This run uses the IHP SG13G2 PDK with a modified .lib file. The gates' delay, capacitance and power values were changed, so the results differ from those of the original IHP SG13G2. The other PDK files (.lef, .gds, wire RC) are unchanged.

$ cat src/rtl/bf_pkg.sv
// bf_pkg: shared BF opcodes and loop-seek FSM states.
package bf_pkg;
  localparam logic [7:0] BF_OPEN  = 8'h5B;
  localparam logic [7:0] BF_CLOSE = 8'h5D;
  localparam logic [7:0] BF_EOP   = 8'h00;
  typedef enum logic [2:0] {IDLE, STEP, WAIT, DONE, ERR} seek_state_t;
  function automatic logic is_open(input logic [7:0] c, input logic backward);
    return c == (backward ? BF_CLOSE : BF_OPEN);
  endfunction
endpackage

$ cat src/rtl/loop_seeker_if.sv
// loop_seeker_if: seek request, fetched instruction and PC-counter controls.
interface loop_seeker_if;
  logic       start;
  logic       dir;
  logic [7:0] insn;
  logic       insn_valid;
  logic       pc_ce;
  logic       pc_down;
  logic       busy;
  logic       done;
  logic       err;
  modport master (output start, dir, insn, insn_valid, input pc_ce, pc_down, busy, done, err);
  modport slave (input start, dir, insn, insn_valid, output pc_ce, pc_down, busy, done, err);
endinterface

$ cat src/rtl/loop_depth_counter.sv
// loop_depth_counter: preset/up/down nesting depth; overflow flag under LOOP_SEEKER_CHECK_EN.
module loop_depth_counter #(
  parameter int W = 8
) (
  input  logic         clk,
  input  logic         reset,
  input  logic         preset,
  input  logic         inc,
  input  logic         dec,
`ifdef LOOP_SEEKER_CHECK_EN
  output logic         ovf,
`endif
  output logic [W-1:0] depth
);
  always_ff @(posedge clk or negedge reset)
    if (!reset) depth <= '0;
    else if (preset) depth <= W'(1);
    else if (inc) depth <= depth + W'(1);
    else if (dec) depth <= depth - W'(1);
`ifdef LOOP_SEEKER_CHECK_EN
  assign ovf = &depth;
`endif
endmodule

$ cat src/rtl/loop_seeker.sv
// loop_seeker: steps the PC to the matching bracket; LOOP_SEEKER_CHECK_EN adds overflow/EOP abort.
module loop_seeker
  import bf_pkg::*;
#(
  parameter int DEPTH_WIDTH = 8
) (
  input logic          clk,
  input logic          reset,
  loop_seeker_if.slave bus
);
  seek_state_t state, nxt;
  logic dir_q, open_c, close_c, one, ev, abort, preset;
  logic [DEPTH_WIDTH-1:0] depth;
`ifdef LOOP_SEEKER_CHECK_EN
  logic ovf;
`endif
  always_ff @(posedge clk or negedge reset)
    if (!reset) begin
      state <= IDLE;
      dir_q <= 1'b0;
    end else begin
      state <= nxt;
      if (preset) dir_q <= bus.dir;
    end
  assign preset  = state == IDLE && bus.start;
  assign ev      = state == WAIT && bus.insn_valid;
  assign open_c  = is_open(bus.insn, dir_q);
  assign close_c = is_open(bus.insn, !dir_q);
  assign one     = depth == DEPTH_WIDTH'(1);
`ifdef LOOP_SEEKER_CHECK_EN
  assign abort   = ev && (bus.insn == BF_EOP || (open_c && ovf));
`else
  assign abort   = 1'b0;
`endif
  // a closing bracket at depth 1 is the match, so depth never drops below 1 there
  loop_depth_counter #(.W(DEPTH_WIDTH)) u_depth (
    .clk(clk),
    .reset(reset),
    .preset(preset),
    .inc(ev && open_c && !abort),
    .dec(ev && close_c && !one),
`ifdef LOOP_SEEKER_CHECK_EN
    .ovf(ovf),
`endif
    .depth(depth)
  );
  always_comb begin
    nxt = IDLE;
    nxt = state == IDLE ? (bus.start ? STEP : IDLE) :
          state == STEP ? WAIT :
          state == WAIT ? (!bus.insn_valid ? WAIT : abort ? ERR : (close_c && one) ? DONE : STEP) :
          IDLE;
  end
  assign bus.pc_ce   = state == STEP;
  assign bus.pc_down = state == STEP && dir_q;
  assign bus.busy    = state != IDLE;
  assign bus.done    = state == DONE;
`ifdef LOOP_SEEKER_CHECK_EN
  assign bus.err     = state == ERR;
`else
  assign bus.err     = 1'b0;
`endif
endmodule
$ cat src/flat_wrapper.sv
// flat-port wrapper written by rule: the top's interface ports become plain ports
module loop_seeker_flat import bf_pkg::*;
#(
  parameter int DEPTH_WIDTH = 8
)
  (clk, reset, bus_start, bus_dir, bus_insn, bus_insn_valid, bus_pc_ce, bus_pc_down, bus_busy, bus_done, bus_err);
  loop_seeker_if bus_i ();
  input logic clk;
  input logic reset;
  input wire logic [$bits(bus_i.start)-1:0] bus_start;
  input wire logic [$bits(bus_i.dir)-1:0] bus_dir;
  input wire logic [$bits(bus_i.insn)-1:0] bus_insn;
  input wire logic [$bits(bus_i.insn_valid)-1:0] bus_insn_valid;
  output wire logic [$bits(bus_i.pc_ce)-1:0] bus_pc_ce;
  output wire logic [$bits(bus_i.pc_down)-1:0] bus_pc_down;
  output wire logic [$bits(bus_i.busy)-1:0] bus_busy;
  output wire logic [$bits(bus_i.done)-1:0] bus_done;
  output wire logic [$bits(bus_i.err)-1:0] bus_err;
  assign bus_i.start = bus_start;
  assign bus_i.dir = bus_dir;
  assign bus_i.insn = bus_insn;
  assign bus_i.insn_valid = bus_insn_valid;
  assign bus_pc_ce = bus_i.pc_ce;
  assign bus_pc_down = bus_i.pc_down;
  assign bus_busy = bus_i.busy;
  assign bus_done = bus_i.done;
  assign bus_err = bus_i.err;
  loop_seeker #(.DEPTH_WIDTH(DEPTH_WIDTH)) u_core (.clk(clk), .reset(reset), .bus(bus_i));
endmodule
$ cat config.mk
export PLATFORM = ihp-sg13g2
export DESIGN_NAME = loop_seeker_flat
export DESIGN_NICKNAME = d
export VERILOG_FILES = /design/src/rtl/bf_pkg.sv /design/src/rtl/loop_seeker_if.sv /design/src/rtl/loop_depth_counter.sv /design/src/rtl/loop_seeker.sv /design/src/flat_wrapper.sv
export SDC_FILE = /design/constraint.sdc
export NUM_CORES = 1
export LEC_CHECK = 0
export ABC_AREA = 1
export BUFFER_PORTS_ARGS = -buffer_cell sg13g2_buf_2
export CORE_AREA = 25 25 90 93
export CTS_CLUSTER_SIZE = 7
export DETAILED_ROUTE_END_ITERATION = 16
export DIE_AREA = 0 0 115 118
export LIB_FILES = /design/modified/sg13g2_stdcell_typ_1p20V_25C.lib
export PLACE_DENSITY = 0.69
export SLEW_MARGIN = 20
export SYNTH_ARGS = -nofsm -noshare
export SYNTH_HDL_FRONTEND = slang
export SYNTH_SLANG_ARGS = --single-unit
$ cat constraint.sdc
create_clock -name clk -period 1.3 [get_ports clk]
set_input_delay 0.13 -clock clk [delete_from_list [all_inputs] [get_ports clk]]
set_output_delay 0.13 -clock clk [all_outputs]
set_load 0.01 [all_outputs]
$ cat ihp-sg13g2_excerpts/config.mk
# Some lines of ihp-sg13g2/config.mk
# The design's config.mk overrides what is set with ?=.
export DONT_USE_CELLS += \
sg13g2_lgcp_1 \
sg13g2_sighold \
sg13g2_slgcp_1 \
sg13g2_dfrbp_2
export IO_PLACER_V ?= Metal2
export IO_PLACER_H ?= Metal3
export CORE_MARGIN ?= 17.5
export PLACE_DENSITY ?= 0.65
export MIN_ROUTING_LAYER    ?= Metal2
export MAX_ROUTING_LAYER    ?= Metal5
$ cat ihp-sg13g2_excerpts/tech.lef
# Some lines of ihp-sg13g2/lef/sg13g2_tech.lef
LAYER Metal1
  TYPE ROUTING ;
  DIRECTION HORIZONTAL ;
  PITCH 0.42 ;
  WIDTH 0.16 ;
END Metal1
LAYER Metal2
  TYPE ROUTING ;
  DIRECTION VERTICAL ;
  PITCH 0.48 ;
  WIDTH 0.20 ;
END Metal2
LAYER Metal3
  TYPE ROUTING ;
  DIRECTION HORIZONTAL ;
  PITCH 0.42 ;
  WIDTH 0.20 ;
END Metal3
LAYER Metal4
  TYPE ROUTING ;
  DIRECTION VERTICAL ;
  PITCH 0.48 ;
  WIDTH 0.20 ;
END Metal4
LAYER Metal5
  TYPE ROUTING ;
  DIRECTION HORIZONTAL ;
  PITCH 0.42 ;
  WIDTH 0.20 ;
END Metal5
# Some lines of ihp-sg13g2/lef/sg13g2_stdcell.lef
SITE CoreSite
  CLASS CORE ;
  SIZE 0.48 BY 3.78 ;
END CoreSite
$ cat ihp-sg13g2_excerpts/setRC.tcl
# Some lines of ihp-sg13g2/setRC.tcl
# kohm/um and pF/um, for estimates until the routed wires are extracted.
set_layer_rc -layer Metal2 -resistance 2.53519E-03 -capacitance 1.69121E-04
set_layer_rc -layer Metal3 -resistance 1.54329E-03 -capacitance 1.82832E-04
set_layer_rc -layer Metal4 -resistance 6.31424E-04 -capacitance 1.66454E-04
set_layer_rc -layer Metal5 -resistance 6.84051E-04 -capacitance 8.57431E-05
set_wire_rc -signal -resistance 2.07259E-03 -capacitance 1.73072E-04
set_wire_rc -clock -resistance 2.48603E-03 -capacitance 1.44812E-04
$ cat ihp-sg13g2_excerpts/modified/cells.lib
/* modified .lib: these are not the original PDK's values */
/* An excerpt, not the whole library; the values are the modified ones that the flow read. Cells:
   for some kinds of gate, the type with the most total area after synthesis (run 1). Some cells of
   the worst setup path after synthesis (run 1) are included. Delay tables are given for some arcs
   of that path, cut to the rows and columns near its slews and loads. Further tables are examples,
   with their first few index points only. Everything else is left out. */
/* /design/modified/sg13g2_stdcell_typ_1p20V_25C.lib (modified) */
library (sg13g2_stdcell_typ_1p20V_25C) {
  delay_model : table_lookup;
  capacitive_load_unit (1,pf);
  leakage_power_unit : "1pW";
  time_unit : "1ns";
  voltage_unit : "1V";
  input_threshold_pct_fall : 50;
  input_threshold_pct_rise : 50;
  nom_voltage : 1.2;
  output_threshold_pct_fall : 50;
  output_threshold_pct_rise : 50;
  slew_lower_threshold_pct_fall : 20;
  slew_lower_threshold_pct_rise : 20;
  slew_upper_threshold_pct_fall : 80;
  slew_upper_threshold_pct_rise : 80;
  power_lut_template (POWER_7x7ds1) {
    variable_1 : input_transition_time;
    variable_2 : total_output_net_capacitance;
  }
  lu_table_template (TIMING_DELAY_7x7ds1) {
    variable_1 : input_net_transition;
    variable_2 : total_output_net_capacitance;
  }
  power_lut_template (passive_POWER_7x1ds1) {
    variable_1 : input_transition_time;
  }
  cell (sg13g2_a21oi_1) {
    area : 9.072;
    cell_leakage_power : 70.9757;
    pin (Y) {
      direction : "output";
      function : "!((A1*A2)+B1)";
      timing () {
        related_pin : "A1";
        timing_sense : negative_unate;
        timing_type : combinational;
        cell_rise (TIMING_DELAY_7x7ds1) {
          index_1 ("0.0186, 0.0966");
          index_2 ("0.001, 0.0234, 0.039");
          values ( \
            "0.0534776, 0.203721, 0.306359", \
            "0.0828185, 0.240725, 0.343846" \
          );
        }
      }
    }
    pin (A1) {
      direction : "input";
      capacitance : 0.00229058;
    }
    pin (A2) {
      direction : "input";
      capacitance : 0.00231761;
    }
    pin (B1) {
      direction : "input";
      capacitance : 0.0021875;
    }
  }
  cell (sg13g2_buf_1) {
    area : 7.2576;
    cell_leakage_power : 51.849;
    pin (X) {
      direction : "output";
      function : "A";
      timing () {
        related_pin : "A";
        timing_sense : positive_unate;
        timing_type : combinational;
        cell_rise (TIMING_DELAY_7x7ds1) {
          index_1 ("0.0186, 0.0966, 0.174");
          index_2 ("0.001, 0.0234");
          values ( \
            "0.0636172, 0.147603", \
            "0.106207, 0.191012", \
            "0.132849, 0.218597" \
          );
        }
      }
    }
    pin (A) {
      direction : "input";
      capacitance : 0.00205968;
    }
  }
  cell (sg13g2_dfrbpq_1) {
    area : 48.9888;
    cell_leakage_power : 239.943;
    pin (Q) {
      direction : "output";
      function : "IQ";
      timing () {
        related_pin : "CLK";
        timing_sense : non_unate;
        timing_type : rising_edge;
        cell_fall (TIMING_DELAY_7x7ds1) {
          index_1 ("0.0186, 0.0966");
          index_2 ("0.001, 0.0234");
          values ( \
            "0.234513, 0.317859", \
            "0.291679, 0.375217" \
          );
        }
      }
    }
    pin (CLK) {
      direction : "input";
      capacitance : 0.00216035;
      internal_power () {
        rise_power (passive_POWER_7x1ds1) {
          index_1 ("0.0186, 0.0966, 0.174");
          values ( \
            "0.0173435, 0.016737, 0.0167784" \
          );
        }
      }
    }
    pin (D) {
      direction : "input";
      capacitance : 0.0011073;
    }
    pin (RESET_B) {
      direction : "input";
      capacitance : 0.00396759;
    }
    ff (IQ,IQN) {
      clear : "RESET_B'";
      clocked_on : "CLK";
      next_state : "D";
    }
  }
  cell (sg13g2_inv_1) {
    area : 5.4432;
    cell_leakage_power : 35.2818;
    pin (Y) {
      direction : "output";
      function : "!(A)";
    }
    pin (A) {
      direction : "input";
      capacitance : 0.00206456;
    }
  }
  cell (sg13g2_inv_8) {
    area : 18.144;
    pin (Y) {
      direction : "output";
      function : "!(A)";
      timing () {
        related_pin : "A";
        timing_sense : negative_unate;
        timing_type : combinational;
        cell_rise (TIMING_DELAY_7x7ds1) {
          index_1 ("0.0186, 0.0966");
          index_2 ("0.001, 0.1872");
          values ( \
            "0.0205779, 0.106631", \
            "0.0378625, 0.160039" \
          );
        }
      }
    }
    pin (A) {
      direction : "input";
      capacitance : 0.0161645;
    }
  }
  cell (sg13g2_nand2_1) {
    area : 7.2576;
    cell_leakage_power : 38.1854;
    pin (Y) {
      direction : "output";
      function : "!(A*B)";
      internal_power () {
        related_pin : "B";
        rise_power (POWER_7x7ds1) {
          index_1 ("0.0186, 0.0966, 0.174");
          index_2 ("0.001, 0.0234, 0.039");
          values ( \
            "0.00235932, 0.00253777, 0.00250792", \
            "0.00217481, 0.00237313, 0.00237941", \
            "0.00231552, 0.00229854, 0.00234342" \
          );
        }
      }
    }
    pin (A) {
      direction : "input";
      capacitance : 0.00210673;
    }
    pin (B) {
      direction : "input";
      capacitance : 0.00217403;
    }
  }
  cell (sg13g2_nand2_2) {
    area : 10.8864;
    pin (Y) {
      direction : "output";
      function : "!(A*B)";
      timing () {
        related_pin : "A";
        timing_sense : negative_unate;
        timing_type : combinational;
        cell_rise (TIMING_DELAY_7x7ds1) {
          index_1 ("0.0186, 0.0966");
          index_2 ("0.001, 0.0468, 0.078");
          values ( \
            "0.0202404, 0.0858262, 0.128765", \
            "0.0385822, 0.128058, 0.172488" \
          );
        }
        cell_fall (TIMING_DELAY_7x7ds1) {
          index_1 ("0.0186, 0.0966");
          index_2 ("0.001, 0.0468");
          values ( \
            "0.0274814, 0.127202", \
            "0.0481776, 0.168186" \
          );
        }
      }
    }
    pin (A) {
      direction : "input";
      capacitance : 0.00408188;
    }
    pin (B) {
      direction : "input";
      capacitance : 0.00417058;
    }
  }
  cell (sg13g2_nand3_1) {
    area : 9.072;
    pin (Y) {
      direction : "output";
      function : "!(A*B*C)";
      timing () {
        related_pin : "A";
        timing_sense : negative_unate;
        timing_type : combinational;
        cell_fall (TIMING_DELAY_7x7ds1) {
          index_1 ("0.0186, 0.0966, 0.174");
          index_2 ("0.001, 0.0234");
          values ( \
            "0.0434903, 0.178441", \
            "0.0687264, 0.21491", \
            "0.0847769, 0.249806" \
          );
        }
      }
    }
    pin (A) {
      direction : "input";
      capacitance : 0.00210223;
    }
    pin (B) {
      direction : "input";
      capacitance : 0.00219693;
    }
    pin (C) {
      direction : "input";
      capacitance : 0.00217479;
    }
  }
  cell (sg13g2_nor2_1) {
    area : 7.2576;
    cell_leakage_power : 51.4126;
    pin (Y) {
      direction : "output";
      function : "!(A+B)";
      internal_power () {
        related_pin : "B";
        rise_power (POWER_7x7ds1) {
          index_1 ("0.0186, 0.0966, 0.174");
          index_2 ("0.001, 0.0234");
          values ( \
            "0.00270526, 0.00321125", \
            "0.00260423, 0.00290449", \
            "0.00279085, 0.0028777" \
          );
        }
      }
    }
    pin (A) {
      direction : "input";
      capacitance : 0.00215888;
    }
    pin (B) {
      direction : "input";
      capacitance : 0.00207253;
    }
  }
  cell (sg13g2_nor3_1) {
    area : 9.072;
    pin (Y) {
      direction : "output";
      function : "!(A+B+C)";
      timing () {
        related_pin : "B";
        timing_sense : negative_unate;
        timing_type : combinational;
        cell_rise (TIMING_DELAY_7x7ds1) {
          index_1 ("0.0966, 0.174");
          index_2 ("0.001, 0.0234");
          values ( \
            "0.084905, 0.263027", \
            "0.0989322, 0.286117" \
          );
        }
      }
    }
    pin (A) {
      direction : "input";
      capacitance : 0.0021378;
    }
    pin (B) {
      direction : "input";
      capacitance : 0.0021458;
    }
    pin (C) {
      direction : "input";
      capacitance : 0.00205812;
    }
  }
  cell (sg13g2_o21ai_1) {
    area : 9.072;
    cell_leakage_power : 59.5208;
    pin (Y) {
      direction : "output";
      function : "!((A1+A2)*B1)";
      timing () {
        related_pin : "A1";
        timing_sense : negative_unate;
        timing_type : combinational;
        cell_rise (TIMING_DELAY_7x7ds1) {
          index_1 ("0.0186, 0.0966, 0.174");
          index_2 ("0.001, 0.0234");
          values ( \
            "0.0688467, 0.230336", \
            "0.0982087, 0.263713", \
            "0.117301, 0.292278" \
          );
        }
      }
    }
    pin (A1) {
      direction : "input";
      capacitance : 0.0023938;
    }
    pin (A2) {
      direction : "input";
      capacitance : 0.00237183;
    }
    pin (B1) {
      direction : "input";
      capacitance : 0.00227884;
    }
  }
  cell (sg13g2_tielo) {
    area : 7.2576;
    cell_leakage_power : 40.4936;
    pin (L_LO) {
      direction : "output";
      function : "0";
    }
  }
  cell (sg13g2_xnor2_1) {
    area : 14.5152;
    cell_leakage_power : 132.442;
    pin (Y) {
      direction : "output";
      function : "!(A^B)";
      timing () {
        related_pin : "A";
        timing_sense : non_unate;
        timing_type : combinational;
        cell_rise (TIMING_DELAY_7x7ds1) {
          index_1 ("0.0186, 0.0966, 0.174");
          index_2 ("0.001, 0.0234");
          values ( \
            "0.0826821, 0.283351", \
            "0.124545, 0.332246", \
            "0.150552, 0.374478" \
          );
        }
      }
    }
    pin (A) {
      direction : "input";
      capacitance : 0.00556557;
    }
    pin (B) {
      direction : "input";
      capacitance : 0.00503743;
    }
  }
}
# results with the modified .lib
==> Word level (Yosys, flattened, before mapping) <==
Cells that the tools add are included.
{ "op_classes": {"n_addsub": 2, "mul": 0, "div_mod_pow": 0, "magnitude_cmp": 0, "eq_ne": 6, "shift": 0, "mux": 11, "bitwise": 0, "n_reduce_logical": 11} }
{ "ops": {"columns": ["op", "count"], "rows": [
  ["$mux W8", 3],
  ["$mux W3", 6],
  ["$eq A8 B8 Y1", 2],
  ["$add A8 B1 Y8 const B", 1],
  ["$eq A8 B1 Y1 const B", 1],
  ["$sub A8 B1 Y8 const B", 1],
  ["$logic_and A1 B1 Y1", 7],
  ["$eq A3 B2 Y1 const B", 2],
  ["$reduce_bool A3 Y1", 2],
  ["$eq A3 B1 Y1 const B", 1],
  ["$logic_not A3 Y1", 1],
  ["$mux W2", 1],
  ["$logic_not A1 Y1", 1],
  ["$mux W1", 1]
]} }
{ "word_totals": {"register_bits": 12, "latch_bits": 0, "ram_bits": 0, "romBits": 0, "input_bits": 13, "out_inout_bits": 5, "elab_cells": 33, "n_memories": 0} }

==> Longest topological paths before layout <==
Gate-level depths: netlist (run 1).
{ "logic_depth": {"depth_word": 8, "mapped_depth": 11, "ltp_nobuf": 11} }

==> Hierarchy <==
From an unflattened synthesis (run 1), not the netlist that was laid out.
{ "unflattened": {"cells_unflattened": 129, "area_unflattened_um2": 1649.3} }
{ "modules_own_cells": {"columns": ["module", "n_inst", "cells_per_inst", "area_each_um2", "seq_area_each_um2"], "rows": [
  ["loop_depth_counter", 1, 78, 1110.4, 391.9],
  ["loop_seeker", 1, 51, 538.9, 147.0]
]} }

==> Worst setup path after synthesis (run 1) <==
No wires, ideal clock.
{ "synth_path": {"kind": "reg2reg", "start": "register u_core.state[0]", "end": "register u_core.u_depth.depth[7]", "setup_ns": 0.178, "arrival_ns": 0.891, "required_ns": 1.122, "slack_ns": 0.232, "path_stages_with_launch": 11, "n_path_buf": 0, "synth_period_minus_slack_ns": 1.068, "cell_sequence": "dfrbpq_1 > inv_8 > nand3_1 > nor3_1 > nand2_2 > nand2_2 > nor2_2 > nor2_2 > nand2_1 > nand2_1 > nor2b_2"} }
{ "synth_via": {"elab_chain_cells": 5, "word_cells_on_any_way": 10, "classes_between": "1 x eq/ne; 2 x mux; 7 x reduce/logical"} }
{ "synth_rtl": {"columns": ["item", "line_no", "source"], "rows": [
  ["start, declared", "loop_seeker.sv:11", "seek_state_t state, nxt;"],
  ["start signal, assigned", "loop_seeker.sv:22", "state <= nxt;"],
  ["$eq A3 B2 Y1", "loop_seeker.sv:26", "assign ev = state == WAIT && bus.insn_valid;"],
  ["$logic_and A1 B1 Y1", "loop_seeker.sv:26", null],
  ["$logic_and A1 B1 Y1 (on tied branches)", "loop_seeker.sv:40, loop_seeker.sv:41", null],
  ["$mux W8 / $logic_and A1 B1 Y1 (equally long branches)", "loop_depth_counter.sv:18, loop_seeker.sv:41", null],
  ["$mux W8 / $reduce_bool A3 Y1 (equally long branches)", null, null],
  ["end signal, assigned", "loop_depth_counter.sv:18", "else if (inc) depth <= depth + W'(1);"],
  ["end signal, assigned", "loop_depth_counter.sv:19", "else if (dec) depth <= depth - W'(1);"],
  ["end, declared", "loop_depth_counter.sv:13", "output logic [W-1:0] depth"]
]} }
Parallel ways exist; a longest one is shown, timed or not.
A chain may end at the register's enable or synchronous reset.

==> Worst setup path in the final report (run 1) <==
{ "layout_path": {"start": "register u_core.state[0]", "end": "register u_core.u_depth.depth[3]"} }
Same word-level chain as after synthesis.

==> Use of the excerpt's cells after synthesis (run 1) <==
{ "synth_cells_by_type": {"columns": ["cell", "count", "total_area_um2"], "rows": [
  ["dfrbpq_1", 11, 538.9],
  ["nor2_1", 34, 246.8],
  ["nand2_1", 29, 210.5],
  ["nor3_1", 14, 127.0],
  ["inv_1", 12, 65.3],
  ["nand2_2", 6, 65.3],
  ["nand3_1", 7, 63.5],
  ["a21oi_1", 3, 27.2],
  ["o21ai_1", 3, 27.2],
  ["inv_8", 1, 18.1],
  ["xnor2_1", 1, 14.5],
  ["buf_1", 1, 7.3],
  ["tielo", 1, 7.3],
  ["types not in the excerpt (5)", 20, 192.3],
  ["all cells", 143, 1611.2]
]} }

==> Slew, load and delay along the worst setup path after synthesis (run 1) <==
No wires, ideal clock.
{ "synth_path_start": {"kind": "reg2reg", "launch_clk_at_ns": 0.0000} }
{ "synth_path_arcs": {"columns": ["cell", "pins", "edges", "input_transition_ns", "load_cap_pF", "arc_delay_ns", "out_arrival_ns"], "rows": [
  ["dfrbpq_1", "CLK to Q", "rise to fall", 0.0000, 0.0179, 0.2837, 0.2837],
  ["inv_8", "A to Y", "fall to rise", 0.0956, 0.0108, 0.0440, 0.3278],
  ["nand3_1", "A to Y", "rise to fall", 0.0341, 0.0100, 0.1039, 0.4316],
  ["nor3_1", "B to Y", "fall to rise", 0.1101, 0.0042, 0.1126, 0.5443],
  ["nand2_2", "A to Y", "rise to fall", 0.0876, 0.0122, 0.0746, 0.6189],
  ["nand2_2", "A to Y", "fall to rise", 0.0588, 0.0041, 0.0349, 0.6538],
  ["nor2_2", "B to Y", "rise to fall", 0.0322, 0.0227, 0.0471, 0.7009],
  ["nor2_2", "B to Y", "fall to rise", 0.0447, 0.0064, 0.0488, 0.7496],
  ["nand2_1", "A to Y", "rise to fall", 0.0430, 0.0021, 0.0416, 0.7913],
  ["nand2_1", "A to Y", "fall to rise", 0.0292, 0.0019, 0.0281, 0.8194],
  ["nor2b_2", "B_N to Y", "rise to rise", 0.0227, 0.0011, 0.0712, 0.8905]
]} }
{ "synth_capture": {"arrival_ns": 0.8905, "required_ns": 1.1225, "slack_ns": 0.2319} }

# results with the modified .lib
==> impl_summary.txt, run 1 <==
----------------------------------------------------
[Logic synthesis]
  Sequential-to-total area share from yosys stat ... between 30% and 40%
  Cells after Synth ... 143
  Flop and latch count out of synthesis ... 11
  Area share of the leading cell type in the synthesized netlist ... between 30% and 40%
  Number of warning messages in the yosys log ... 1
  Total nets after synthesis ... between 150 and 200
  Area contributors post-synth ... sg13g2_dfrbpq_1 (33%), sg13g2_nor2_1 (15%), sg13g2_nand2_1 (13%), sg13g2_nor3_1 (7.9%), sg13g2_inv_1 (4.1%)
  Post-synthesis instance area ... 1610 um2
  Distinct cell type count of the synthesized netlist ... 18
  Library cell with the largest summed area after synthesis ... sg13g2_dfrbpq_1
  Average size of a mapped cell ... 11.3 um2
  Synth Flop Type ... sg13g2_dfrbpq_1

[Timing]
  Final setup violation count ... 0
  Top achievable clock speed ... about 0.80 GHz
  Worst slew margin relative to its limit ... roughly nine tenths
  Hold Vio Cnt, Final ... 0
  Number of max-fanout violations in the final report ... 0
  Time the final worst path needs with I/O delays and setup ... 1.25 ns
  Unrepaired setup endpoints after global routing ... yes
  Final Worst Setup Slack ... 0.0464 ns
  Final period util ... a little over nine tenths
  Setup clock skew after layout ... between 0.005 and 0.006 ns
  Worst-Margin Slew ... approximately 0.24 ns
  Max Slew Vio Count ... 0

[CTS]
  CTS H-tree depth ... 1
  TritonCTS clock tree ... done
  Buffer levels on the longest clock path ... 2
  Clock transition time at the flip-flop clock pins of the worst setup and hold paths ... about 0.08 ns
  Clock insertion delay at the later pin of the skew report ... around 0.21 ns
  CTS sink cnt ... 11
  Number of buffers inserted during clock tree synthesis ... 3
  Root buf cell ... sg13g2_buf_2

[Placement]
  Routability-driven placement congestion ratio ... about 0.47
  Placed instance area ... about 1800 um2
  Detailed placement HPWL ... between 2000 and 3000 um
  Port Buf Inserts ... 16
  Worst slack after detailed placement ... 0.0579 ns

[Drt]
  Wire length reported by the detailed router ... ~3200 um
  Total vias in the final route ... 935
  Number of design rule violations left after detail routing ... 0
  Drt first pass iters ... 4
  Average vias per placed instance ... between 5 and 6
  Sum of Metal4 wire segment lengths after detailed routing ... roughly 150 um
  Antenna-violating nets left ... 0
  Average wire per cell in the routed design ... 19.1 um
  Starting DRT DRC Count ... 93
  Total routed wire length on the Metal2 layer ... approximately 1800 um
  Metal3 wire length ... approximately 1300 um

[Cells and area]
  Design area ... 1880 um2
  Area of the multi-input gates ... between 900 and 1000 um2
  Share of final-layout standard cells stronger than drive strength 1 ... ~29%
  Most common cell after layout, fill and taps aside ... sg13g2_nor2_1
  P&R area growth vs syn ... 16.8%
  Highest-count cells in the layout ignoring fill and taps ... sg13g2_nor2_1 (31), sg13g2_nand2_1 (29), sg13g2_buf_2 (20)
  Post-layout nets ... 182
  Antenna diode count ... 0
  Sequential Area ... 555 um2
  Number of filler cells placed in the layout ... ~290

[Floorplan]
  Initial cell density of the core ... between 30% and 40%
  Horizontal extent of the die ... approximately 120 um
  Tapcells ... 0
  Top-Level Pins ... 18
  Core box area ... ~4100 um2
  Number of placement rows ... 17
  Full die area ... between 10,000 and 15,000 um2
  Y dimension of the die ... about 120 um

[Global route]
  Wire length of the first global-routing pass ... about 5200 um
  GRT overflow ... 0
  Maximum number of pins on one net before global-route repair ... 9
  Number of global-route vias before repair ... around 920
  Overall routing resource usage ... under 10%
  Initial antenna violation count ... 0

[Setup path]
  Required time worst endpoint ... between 1 and 1.5 ns
  Cell Chain, Critical Path ... inv_8 -> nand3_1 -> nor3_1 -> nand2_2 -> buf_1 -> nand2_1 -> nand2_2 -> nor2_2 -> nor2_1 -> nor3_1
  Slowest cell on the critical path ... sg13g2_dfrbpq_2
  Category of the critical setup timing path ... reg -> reg
  Startpoint types ... register
  Endpoint type of the worst setup path ... register
  Longest individual stage delay on the worst path ... about 0.33 ns
  Worst endpoint data arrival time ... ~1.3 ns
  Highest net fanout along the worst path ... 5

[Min path]
  Hold/Removal Path Class ... in -> reg

[Power]
  Power density cells ... a little over 1000 nW/um2
  Static Leakage ... around 97 nW
  VDD IR-drop max ... about 5.9 mV

[Status]
  Result of the run ... completed

[Flow run]
  Max-cap viol count ... 0

----------------------------------------------------
-- kinds of logic after synthesis --
family | count (synthesis) | share of synthesized area [%]
AO/OA/AOI/OAI | 6 | 3.38
XOR/XNOR | 1 | 0.901
buffers and inverters | 15 | 6.08
flip-flops | 11 | 33.4
other | 1 | 0.450
AND/OR/NAND/NOR | 109 | 55.7
-- critical path, delay by kind of cell (launching register included) --
| kind | cells | cell delay (ns) |
|---|---|---|
| buffers and inverters | 2 | 0.15 |
| DFF | 1 | 0.33 |
| and+or+nand+nor | 8 | 0.59 |
-- Yosys cell counts (3+ instances only) --
| master | instances |
|---|---|
| sg13g2_a21oi_1 | 3 |
| sg13g2_dfrbpq_1 | 11 |
| sg13g2_inv_1 | 12 |
| sg13g2_nand2_1 | 29 |
| sg13g2_nand2_2 | 6 |
| sg13g2_nand2b_1 | 6 |
| sg13g2_nand3_1 | 7 |
| sg13g2_nor2_1 | 34 |
| sg13g2_nor2_2 | 5 |
| sg13g2_nor2b_1 | 7 |
| sg13g2_nor3_1 | 14 |
| sg13g2_o21ai_1 | 3 |
-- worst paths after layout --
check | startpoint | end | slack (ns) | cells after the start
min in group asynchronous | reset | u_core.u_depth.depth[2]$_DFFE_PN0P_ | 0.18 | 1
min | bus_dir | u_core.dir_q$_DFFE_PN0P_ | 0.12 | 3
max reg2reg | u_core.state[0]$_DFF_PN0_ | u_core.u_depth.depth[3]$_DFFE_PN0P_ | 0.05 | 10
max in group asynchronous | reset | u_core.u_depth.depth[7]$_DFFE_PN0P_ | 0.75 | 2
max | u_core.state[0]$_DFF_PN0_ | u_core.u_depth.depth[3]$_DFFE_PN0P_ | 0.05 | 10
min reg2reg | u_core.u_depth.depth[3]$_DFFE_PN0P_ | u_core.u_depth.depth[3]$_DFFE_PN0P_ | 0.44 | 2
-- metrics by stage --
step	hold WS, ns	instances	power (mW)	utilization [%]	setup TNS (ns)
5_1_grt	0.127	168	2.07	45.5	-0.167
6_report	0.122	168	1.94	45.5	0
4_1_cts	0.122	166	1.89	44.3	0
2_1_floorplan	0.254	143	1.55	-	0
3_3_place_gp	0.341	162	1.75	43.4	0
3_5_place_dp	0.350	162	1.77	43.4	0
-- metal layers --
layer	GRT usage (%)	part of all wire, %
Metal2	8.59	55
Metal3	5.39	40
Metal4	0	4.6
Metal5	0	0
-- cell type report --
type | count | area share (%)
timing repair buffer | 22 | 10.9
clock buffer | 4 | 1.93
inverter | 14 | 4.92
tie | 1 | 0.386
multi-input combinational | 116 | 52.4
sequential | 11 | 29.5
-- where the power goes --
group | internal, mW | switching [mW] | total [mW]
Combinational | 0.358 | 0.329 | 0.687
Clock | 0.0700 | 0.0631 | 0.133
Sequential | 1.04 | 0.0764 | 1.12
-- sequential cells by signal (all words and copies together), names as in the netlist --
register	count
u_core.state	2
u_core.u_depth.depth	8
u_core.dir_q	1
-- repair_timing --
| item | CTS | global route |
|---|---|---|
| endpoints found under the setup margin | 0 | 8 |
| gates resized for setup | 0 | 14 |
| setup buffers | 0 | 2 |
| hold buffers | 0 | 0 |
Note: power is estimated with default switching activity, not from simulation.
==> inputs of run 2 (changes only) <==
- PLACE_DENSITY: 0.69 -> unset
- clock period: 1.3 -> 1.39 ns (I/O delays scaled with it)
# results with the modified .lib
==> run 2 against run 1 <==
Sequential power shrank 9%. Global-route usage decreased by 0.15 points. Critical path depth grew 2. Sequential share of layout area is 0.91 points lower. First-iteration DRC count shrank 53%. Hold slack improved by 0.010 ns. Clock power is 5% lower. Cell count rose by 3.0%. Die area is the same. Routed wire length decreased by 2.9%. Via count is 4.3% lower. Clock skew increased by 0.0096 ns. Critical path type unchanged.
==> impl_summary.txt, run 2 (synthesis results as in run 1) <==
----------------------------------------------------
[Timing]
  Final TNS setup ... 0 ns
  Final setup violation count ... 0
  Top achievable clock speed ... between 0.7 and 0.8 GHz
  Time the final worst path needs with I/O delays and setup ... 1.33 ns
  Number of max-fanout violations in the final report ... 0
  Worst slew margin relative to its limit ... 90.4%
  Setup clock skew after layout ... 0.0151 ns
  Hold Vio Cnt, Final ... 0
  Final period util ... a little over nine tenths
  Unrepaired setup endpoints after global routing ... yes
  Max Slew Vio Count ... 0
  Worst-Margin Slew ... about 0.24 ns

[Global route]
  Number of global-route vias before repair ... 897
  Routing usage on Metal3 ... under 10%
  GR Metal2 Demand/Resource ... under 10%
  Overall routing resource usage ... 3.27%
  Initial antenna violation count ... 0
  Maximum number of pins on one net before global-route repair ... 9
  GRT overflow ... 0
  Wire length of the first global-routing pass ... around 5000 um
  Global routing's busiest layer ... Metal2
  Metal4 Usage GRT ... 0%

[Cells and area]
  Top register by number of flip-flops ... u_core.u_depth.depth
  Number of filler cells placed in the layout ... roughly 280
  Post-layout nets ... 187
  Sequential Area ... ~540 um2
  Antenna diode count ... 0
  Area of the multi-input gates ... 1000 um2
  Non-filler cells in the finished layout ... 173
  Share of final-layout standard cells stronger than drive strength 1 ... ~25%
  P&R area growth vs syn ... 18.1%
  Most common cell after layout, fill and taps aside ... sg13g2_nor2_1
  Largest registers ranked by flip-flop count ... u_core.u_depth.depth: 8 flops, u_core.state: 2 flops, u_core.dir_q: 1 flops
  Highest-count cells in the layout ignoring fill and taps ... sg13g2_nor2_1 (30), sg13g2_nand2_1 (28), sg13g2_buf_2 (20)
  Flip-flop count of the largest register, all copies and words added ... 8

[CTS]
  TritonCTS clock tree ... done
  CTS H-tree depth ... 1
  Root buf cell ... sg13g2_buf_2
  Clock insertion delay at the later pin of the skew report ... about 0.21 ns
  Buffer levels on the longest clock path ... 2
  CTS sink cnt ... 11
  Clock transition time at the flip-flop clock pins of the worst setup and hold paths ... ~0.070 ns
  Number of buffers inserted during clock tree synthesis ... 3

[Drt]
  Drt first pass iters ... 4
  Average wire per cell in the routed design ... ~18 um
  Antenna-violating nets left ... 0
  Starting DRT DRC Count ... between 40 and 50
  Number of design rule violations left after detail routing ... 0
  Wire length reported by the detailed router ... roughly 3100 um
  Total vias in the final route ... 895
  Average vias per placed instance ... 5.17

[Setup path]
  Slowest cell on the critical path ... sg13g2_dfrbpq_2
  Worst endpoint data arrival time ... roughly 1.4 ns
  Category of the critical setup timing path ... reg -> reg
  Highest net fanout along the worst path ... 8
  Longest individual stage delay on the worst path ... around 0.33 ns
  Required time worst endpoint ... around 1.4 ns
  Startpoint types ... register
  Most used cell along the critical path ... sg13g2_nor2_2
  Endpoint type of the worst setup path ... register
  Cell Chain, Critical Path ... inv_8 -> nand3_1 -> buf_1 -> nor2_2 -> nand2_2 -> nor2_2 -> nor2_2 -> nor2_2 -> nor2_2 -> nand2_1 -> nand2_1 -> nor2b_2

[Power]
  Static Leakage ... 95.7 nW
  Clk pwr share ... 7.1%
  Sequential power share ... 57.3%
  Total chip power ... between 1.5 and 2 mW
  Sw Share ... about a quarter
  Net switching power figure ... approximately 0.43 mW
  Power density cells ... 936 nW/um2
  Cell internal pwr ... 1.35 mW
  VDD IR-drop max ... around 6 mV
  Part of the power in combinational logic ... 35.5%

[Placement]
  Routability-driven placement congestion ratio ... around 0.49
  Port Buf Inserts ... 16
  Placed cell count ... between 150 and 200
  Detailed placement HPWL ... approximately 2600 um

[Floorplan]
  Full die area ... ~14,000 um2
  Number of placement rows ... 17
  Core box area ... roughly 4100 um2
  Initial cell density of the core ... between 30% and 40%
  Horizontal extent of the die ... ~120 um
  Top-Level Pins ... 18
  Y dimension of the die ... between 100 and 150 um
  Tapcells ... 0

[Min path]
  Hold/Removal Path Class ... in -> reg

[Status]
  Result of the run ... completed

[Flow run]
  Max-cap viol count ... 0

----------------------------------------------------
==> run 2: final cells by class <==
class,instances,share of cell area [%]
multi-input combinational,116,52.5
inverter,14,4.77
sequential,11,28.6
clock buffer,4,1.91
timing repair buffer,27,11.8
tie,1,0.381
==> run 2: per-layer routing <==
layer	vias up	wire length [um]
Metal1	509	-
Metal2	384	1790
Metal3	2	1330
Metal4	0	2
Metal5	-	0
==> run 2: metrics by stage <==
| stage | util (%) | worst slack, ns | hold slack [ns] | area [um2] |
|---|---|---|---|---|
| after global routing | 46.0 | -0.0388 | 0.152 | 1900 |
| after CTS | 43.7 | 0.0594 | 0.123 | 1810 |
| final | 46.0 | 0.0593 | 0.132 | 1900 |
| after floorplan | - | 0.322 | 0.263 | 1610 |
| after global placement | 42.8 | 0.129 | 0.350 | 1770 |
| after detailed placement | 42.8 | 0.0832 | 0.345 | 1770 |
==> run 2: power by group through the flow <==
stage	Clock [mW]	Sequential (mW)	Combinational [mW]
floorplan	0	1.01	0.444
global placement	0	1.03	0.581
detailed placement	0	1.03	0.591
CTS	0.133	1.01	0.594
global route	0.143	1.04	0.720
finish	0.127	1.02	0.633
==> run 2: path summary, 6_finish.rpt <==
check / startpoint / end / slack [ns] / cells past startpoint
max: u_core.state[0]$_DFF_PN0_ / u_core.u_depth.depth[7]$_DFFE_PN0P_ / 0.06 / 12
min: bus_dir / u_core.dir_q$_DFFE_PN0P_ / 0.13 / 3
max reg2reg: u_core.state[0]$_DFF_PN0_ / u_core.u_depth.depth[7]$_DFFE_PN0P_ / 0.06 / 12
min reg2reg: u_core.u_depth.depth[3]$_DFFE_PN0P_ / u_core.u_depth.depth[3]$_DFFE_PN0P_ / 0.43 / 2
max in group asynchronous: reset / u_core.dir_q$_DFFE_PN0P_ / 0.83 / 2
min in group asynchronous: reset / u_core.u_depth.depth[2]$_DFFE_PN0P_ / 0.18 / 1
==> run 2: worst max-delay path: cells and delay by family (launching register included) <==
kind	cells	cell delay, ns
buffers and inverters	2	0.19
flip-flops	1	0.33
AND/OR/NAND/NOR	10	0.68
==> run 2: timing repair <==
| item | CTS | global route |
|---|---|---|
| gates resized for setup | 0 | 10 |
| setup endpoints to repair | 0 | 5 |
| hold buffers | 0 | 0 |
| setup buffers | 0 | 8 |
==> inputs of run 3 (changes only) <==
- clock period: 1.39 -> 1.66 ns (I/O delays scaled with it)
# results with the modified .lib
==> run 3 against run 2 <==
Power is 19% lower. Clock power is 17% lower. Count of clock-buffer cells in the layout stayed put. Critical path type unchanged. First-iteration DRC count is 39% higher. Flip-flop and latch count stayed put. Design area is 5.4% lower. Register-to-register slack better by 0.25 ns. Routed wire length is 2.6% lower. Sequential share of layout area is 1.3 points higher. Cell count is 5.2% lower. Combinational power is 22% lower. Global-route usage is 0.069 points higher.
==> impl_summary.txt, run 3 (synthesis results as in run 1) <==
----------------------------------------------------
[Min path]
  Hold/Removal Path Class ... in -> reg

[Placement]
  Placed instance area ... ~1800 um2
  Detailed placement HPWL ... around 2600 um
  Port Buf Inserts ... 16
  Placed cell count ... 160
  Routability-driven placement congestion ratio ... slightly below 0.5

[Cells and area]
  Share of final-layout standard cells stronger than drive strength 1 ... 20.7%
  Largest registers ranked by flip-flop count ... u_core.u_depth.depth: 8 flops, u_core.state: 2 flops, u_core.dir_q: 1 flops
  Most common cell after layout, fill and taps aside ... sg13g2_nor2_1
  Antenna diode count ... 0
  Highest-count cells in the layout ignoring fill and taps ... sg13g2_nor2_1 (34), sg13g2_nand2_1 (29), sg13g2_buf_2 (20)
  Top register by number of flip-flops ... u_core.u_depth.depth
  Design area ... 1800 um2
  Post-layout nets ... ~180
  P&R area growth vs syn ... 11.7%
  Flip-flop count of the largest register, all copies and words added ... 8
  Non-filler cells in the finished layout ... about 160

[Floorplan]
  Tapcells ... 0
  Full die area ... ~14,000 um2
  Number of placement rows ... 17
  Top-Level Pins ... 18
  Initial cell density of the core ... between 30% and 40%
  Horizontal extent of the die ... ~120 um
  Y dimension of the die ... between 100 and 150 um
  Core box area ... a little over 4000 um2

[Global route]
  GRT overflow ... 0
  Wire length of the first global-routing pass ... between 4000 and 5000 um
  Initial antenna violation count ... 0
  Number of global-route vias before repair ... between 800 and 900
  Overall routing resource usage ... ~3.3%
  Maximum number of pins on one net before global-route repair ... 9

[Setup path]
  End of the critical path ... u_core.u_depth.depth[2]$_DFFE_PN0P_
  Worst setup slack for register-to-register paths ... just over 0.3 ns
  Highest net fanout along the worst path ... 7
  Endpoint type of the worst setup path ... register
  Worst endpoint data arrival time ... roughly 1.4 ns
  Required time worst endpoint ... roughly 1.7 ns
  Category of the critical setup timing path ... reg -> reg
  Reg2reg end ... u_core.u_depth.depth[2]$_DFFE_PN0P_
  Worst r2r path cells ... 9
  Source of the worst register-to-register timing path ... u_core.state[1]$_DFF_PN0_
  Worst setup path startpoint ... u_core.state[1]$_DFF_PN0_
  Startpoint types ... register

[Drt]
  Total vias in the final route ... between 800 and 900
  Drt first pass iters ... 4
  Antenna-violating nets left ... 0
  Average vias per placed instance ... ~5.3
  Number of design rule violations left after detail routing ... 0
  Wire length reported by the detailed router ... ~3000 um
  Starting DRT DRC Count ... between 60 and 70
  Average wire per cell in the routed design ... approximately 19 um

[CTS]
  TritonCTS clock tree ... done
  Root buf cell ... sg13g2_buf_2
  CTS Hold Buffers Added ... 0
  Buffer levels on the longest clock path ... 2
  Number of buffers inserted during clock tree synthesis ... 3
  CTS sink cnt ... 11
  Clock transition time at the flip-flop clock pins of the worst setup and hold paths ... about 0.08 ns
  Count of instances resized after the clock tree is built ... 0
  CTS H-tree depth ... 1
  Clock insertion delay at the later pin of the skew report ... approximately 0.21 ns
  Post-CTS setup buffer count ... 0

[Timing]
  Setup clock skew after layout ... about 0.00095 ns
  Final TNS setup ... 0 ns
  Max Slew Vio Count ... 0
  Time the final worst path needs with I/O delays and setup ... around 1.4 ns
  Final period util ... around four fifths
  Worst-Margin Slew ... between 0.2 and 0.3 ns
  Hold Vio Cnt, Final ... 0
  Number of max-fanout violations in the final report ... 0
  Final setup violation count ... 0
  Unrepaired setup endpoints after global routing ... no
  Top achievable clock speed ... 0.740 GHz
  Worst slew margin relative to its limit ... between 80% and 90%

[Status]
  Result of the run ... completed

[Power]
  VDD IR-drop max ... approximately 4.9 mV
  Power density cells ... 803 nW/um2
  Static Leakage ... roughly 99 nW

[Flow run]
  Max-cap viol count ... 0

----------------------------------------------------
-- run 3: changes by cell type in the layout (fill, tap and decap cells not counted) --
cell | before | now
sg13g2_buf_1 | 11 | 2
sg13g2_nor2_1 | 30 | 34
sg13g2_nor2_2 | 9 | 5
sg13g2_dfrbpq_1 | 8 | 11
sg13g2_dfrbpq_2 | 3 | 0
sg13g2_nor3_1 | 12 | 14
sg13g2_nor3_2 | 2 | 0
sg13g2_nand2_1 | 28 | 29
sg13g2_nand2_2 | 7 | 6
-- run 3: how the worst min path moves through the flow --
| stage | from | endpoint | slack (ns) | cells past startpoint |
|---|---|---|---|---|
| 6_report | bus_dir | u_core.dir_q$_DFFE_PN0P_ | 0.15 | 3 |
| 4_1_cts | bus_dir | u_core.dir_q$_DFFE_PN0P_ | 0.15 | 3 |
| 5_1_grt | bus_dir | u_core.dir_q$_DFFE_PN0P_ | 0.14 | 3 |
| 3_3_place_gp | bus_dir | u_core.dir_q$_DFFE_PN0P_ | 0.38 | 3 |
| 2_1_floorplan | bus_dir | u_core.dir_q$_DFFE_PN0P_ | 0.29 | 2 |
| 3_5_place_dp | bus_dir | u_core.dir_q$_DFFE_PN0P_ | 0.38 | 3 |
-- run 3: metal layers --
metal,track usage [%],routed length [um],vias to the layer above
Metal1,-,-,494
Metal2,8.18,1700,362
Metal3,5.42,1310,9
Metal4,0,30,0
Metal5,0,0,-
-- run 3: power breakdown --
| group | internal (mW) | switching [mW] |
|---|---|---|
| clock | 0.0548 | 0.0500 |
| combinational | 0.252 | 0.241 |
| sequential | 0.792 | 0.0564 |
| total | 1.10 | 0.347 |
-- run 3: final cells by class --
cell class	instances	area, um2
flip-flops and latches	11	539
fillers	293	2330
tie cells	1	7.26
clock buffers	4	36.3
inverters	14	90.7
multi-input cells	116	967
repair buffers	18	160
-- run 3: worst max-delay path: stages, from the launching register on --
cell and delay (ns):
sg13g2_dfrbpq_1 0.36, sg13g2_nand3_1 0.19, sg13g2_nor3_1 0.13, sg13g2_nand2_2 0.10
sg13g2_nand2_2 0.04, sg13g2_nor2_2 0.04, sg13g2_buf_1 0.14, sg13g2_nor2_1 0.06
sg13g2_nor2_1 0.03, sg13g2_nor3_1 0.07
-- run 3: metrics by stage --
stage | power (mW) | hold slack [ns] | setup slack [ns] | util [%]
final | 1.45 | 0.148 | 0.309 | 43.5
after global routing | 1.54 | 0.141 | 0.158 | 43.5
after CTS | 1.45 | 0.146 | 0.305 | 43.5
after detailed placement | 1.36 | 0.382 | 0.337 | 42.7
after global placement | 1.34 | 0.377 | 0.369 | 42.7
after floorplan | 1.21 | 0.290 | 0.592 | -
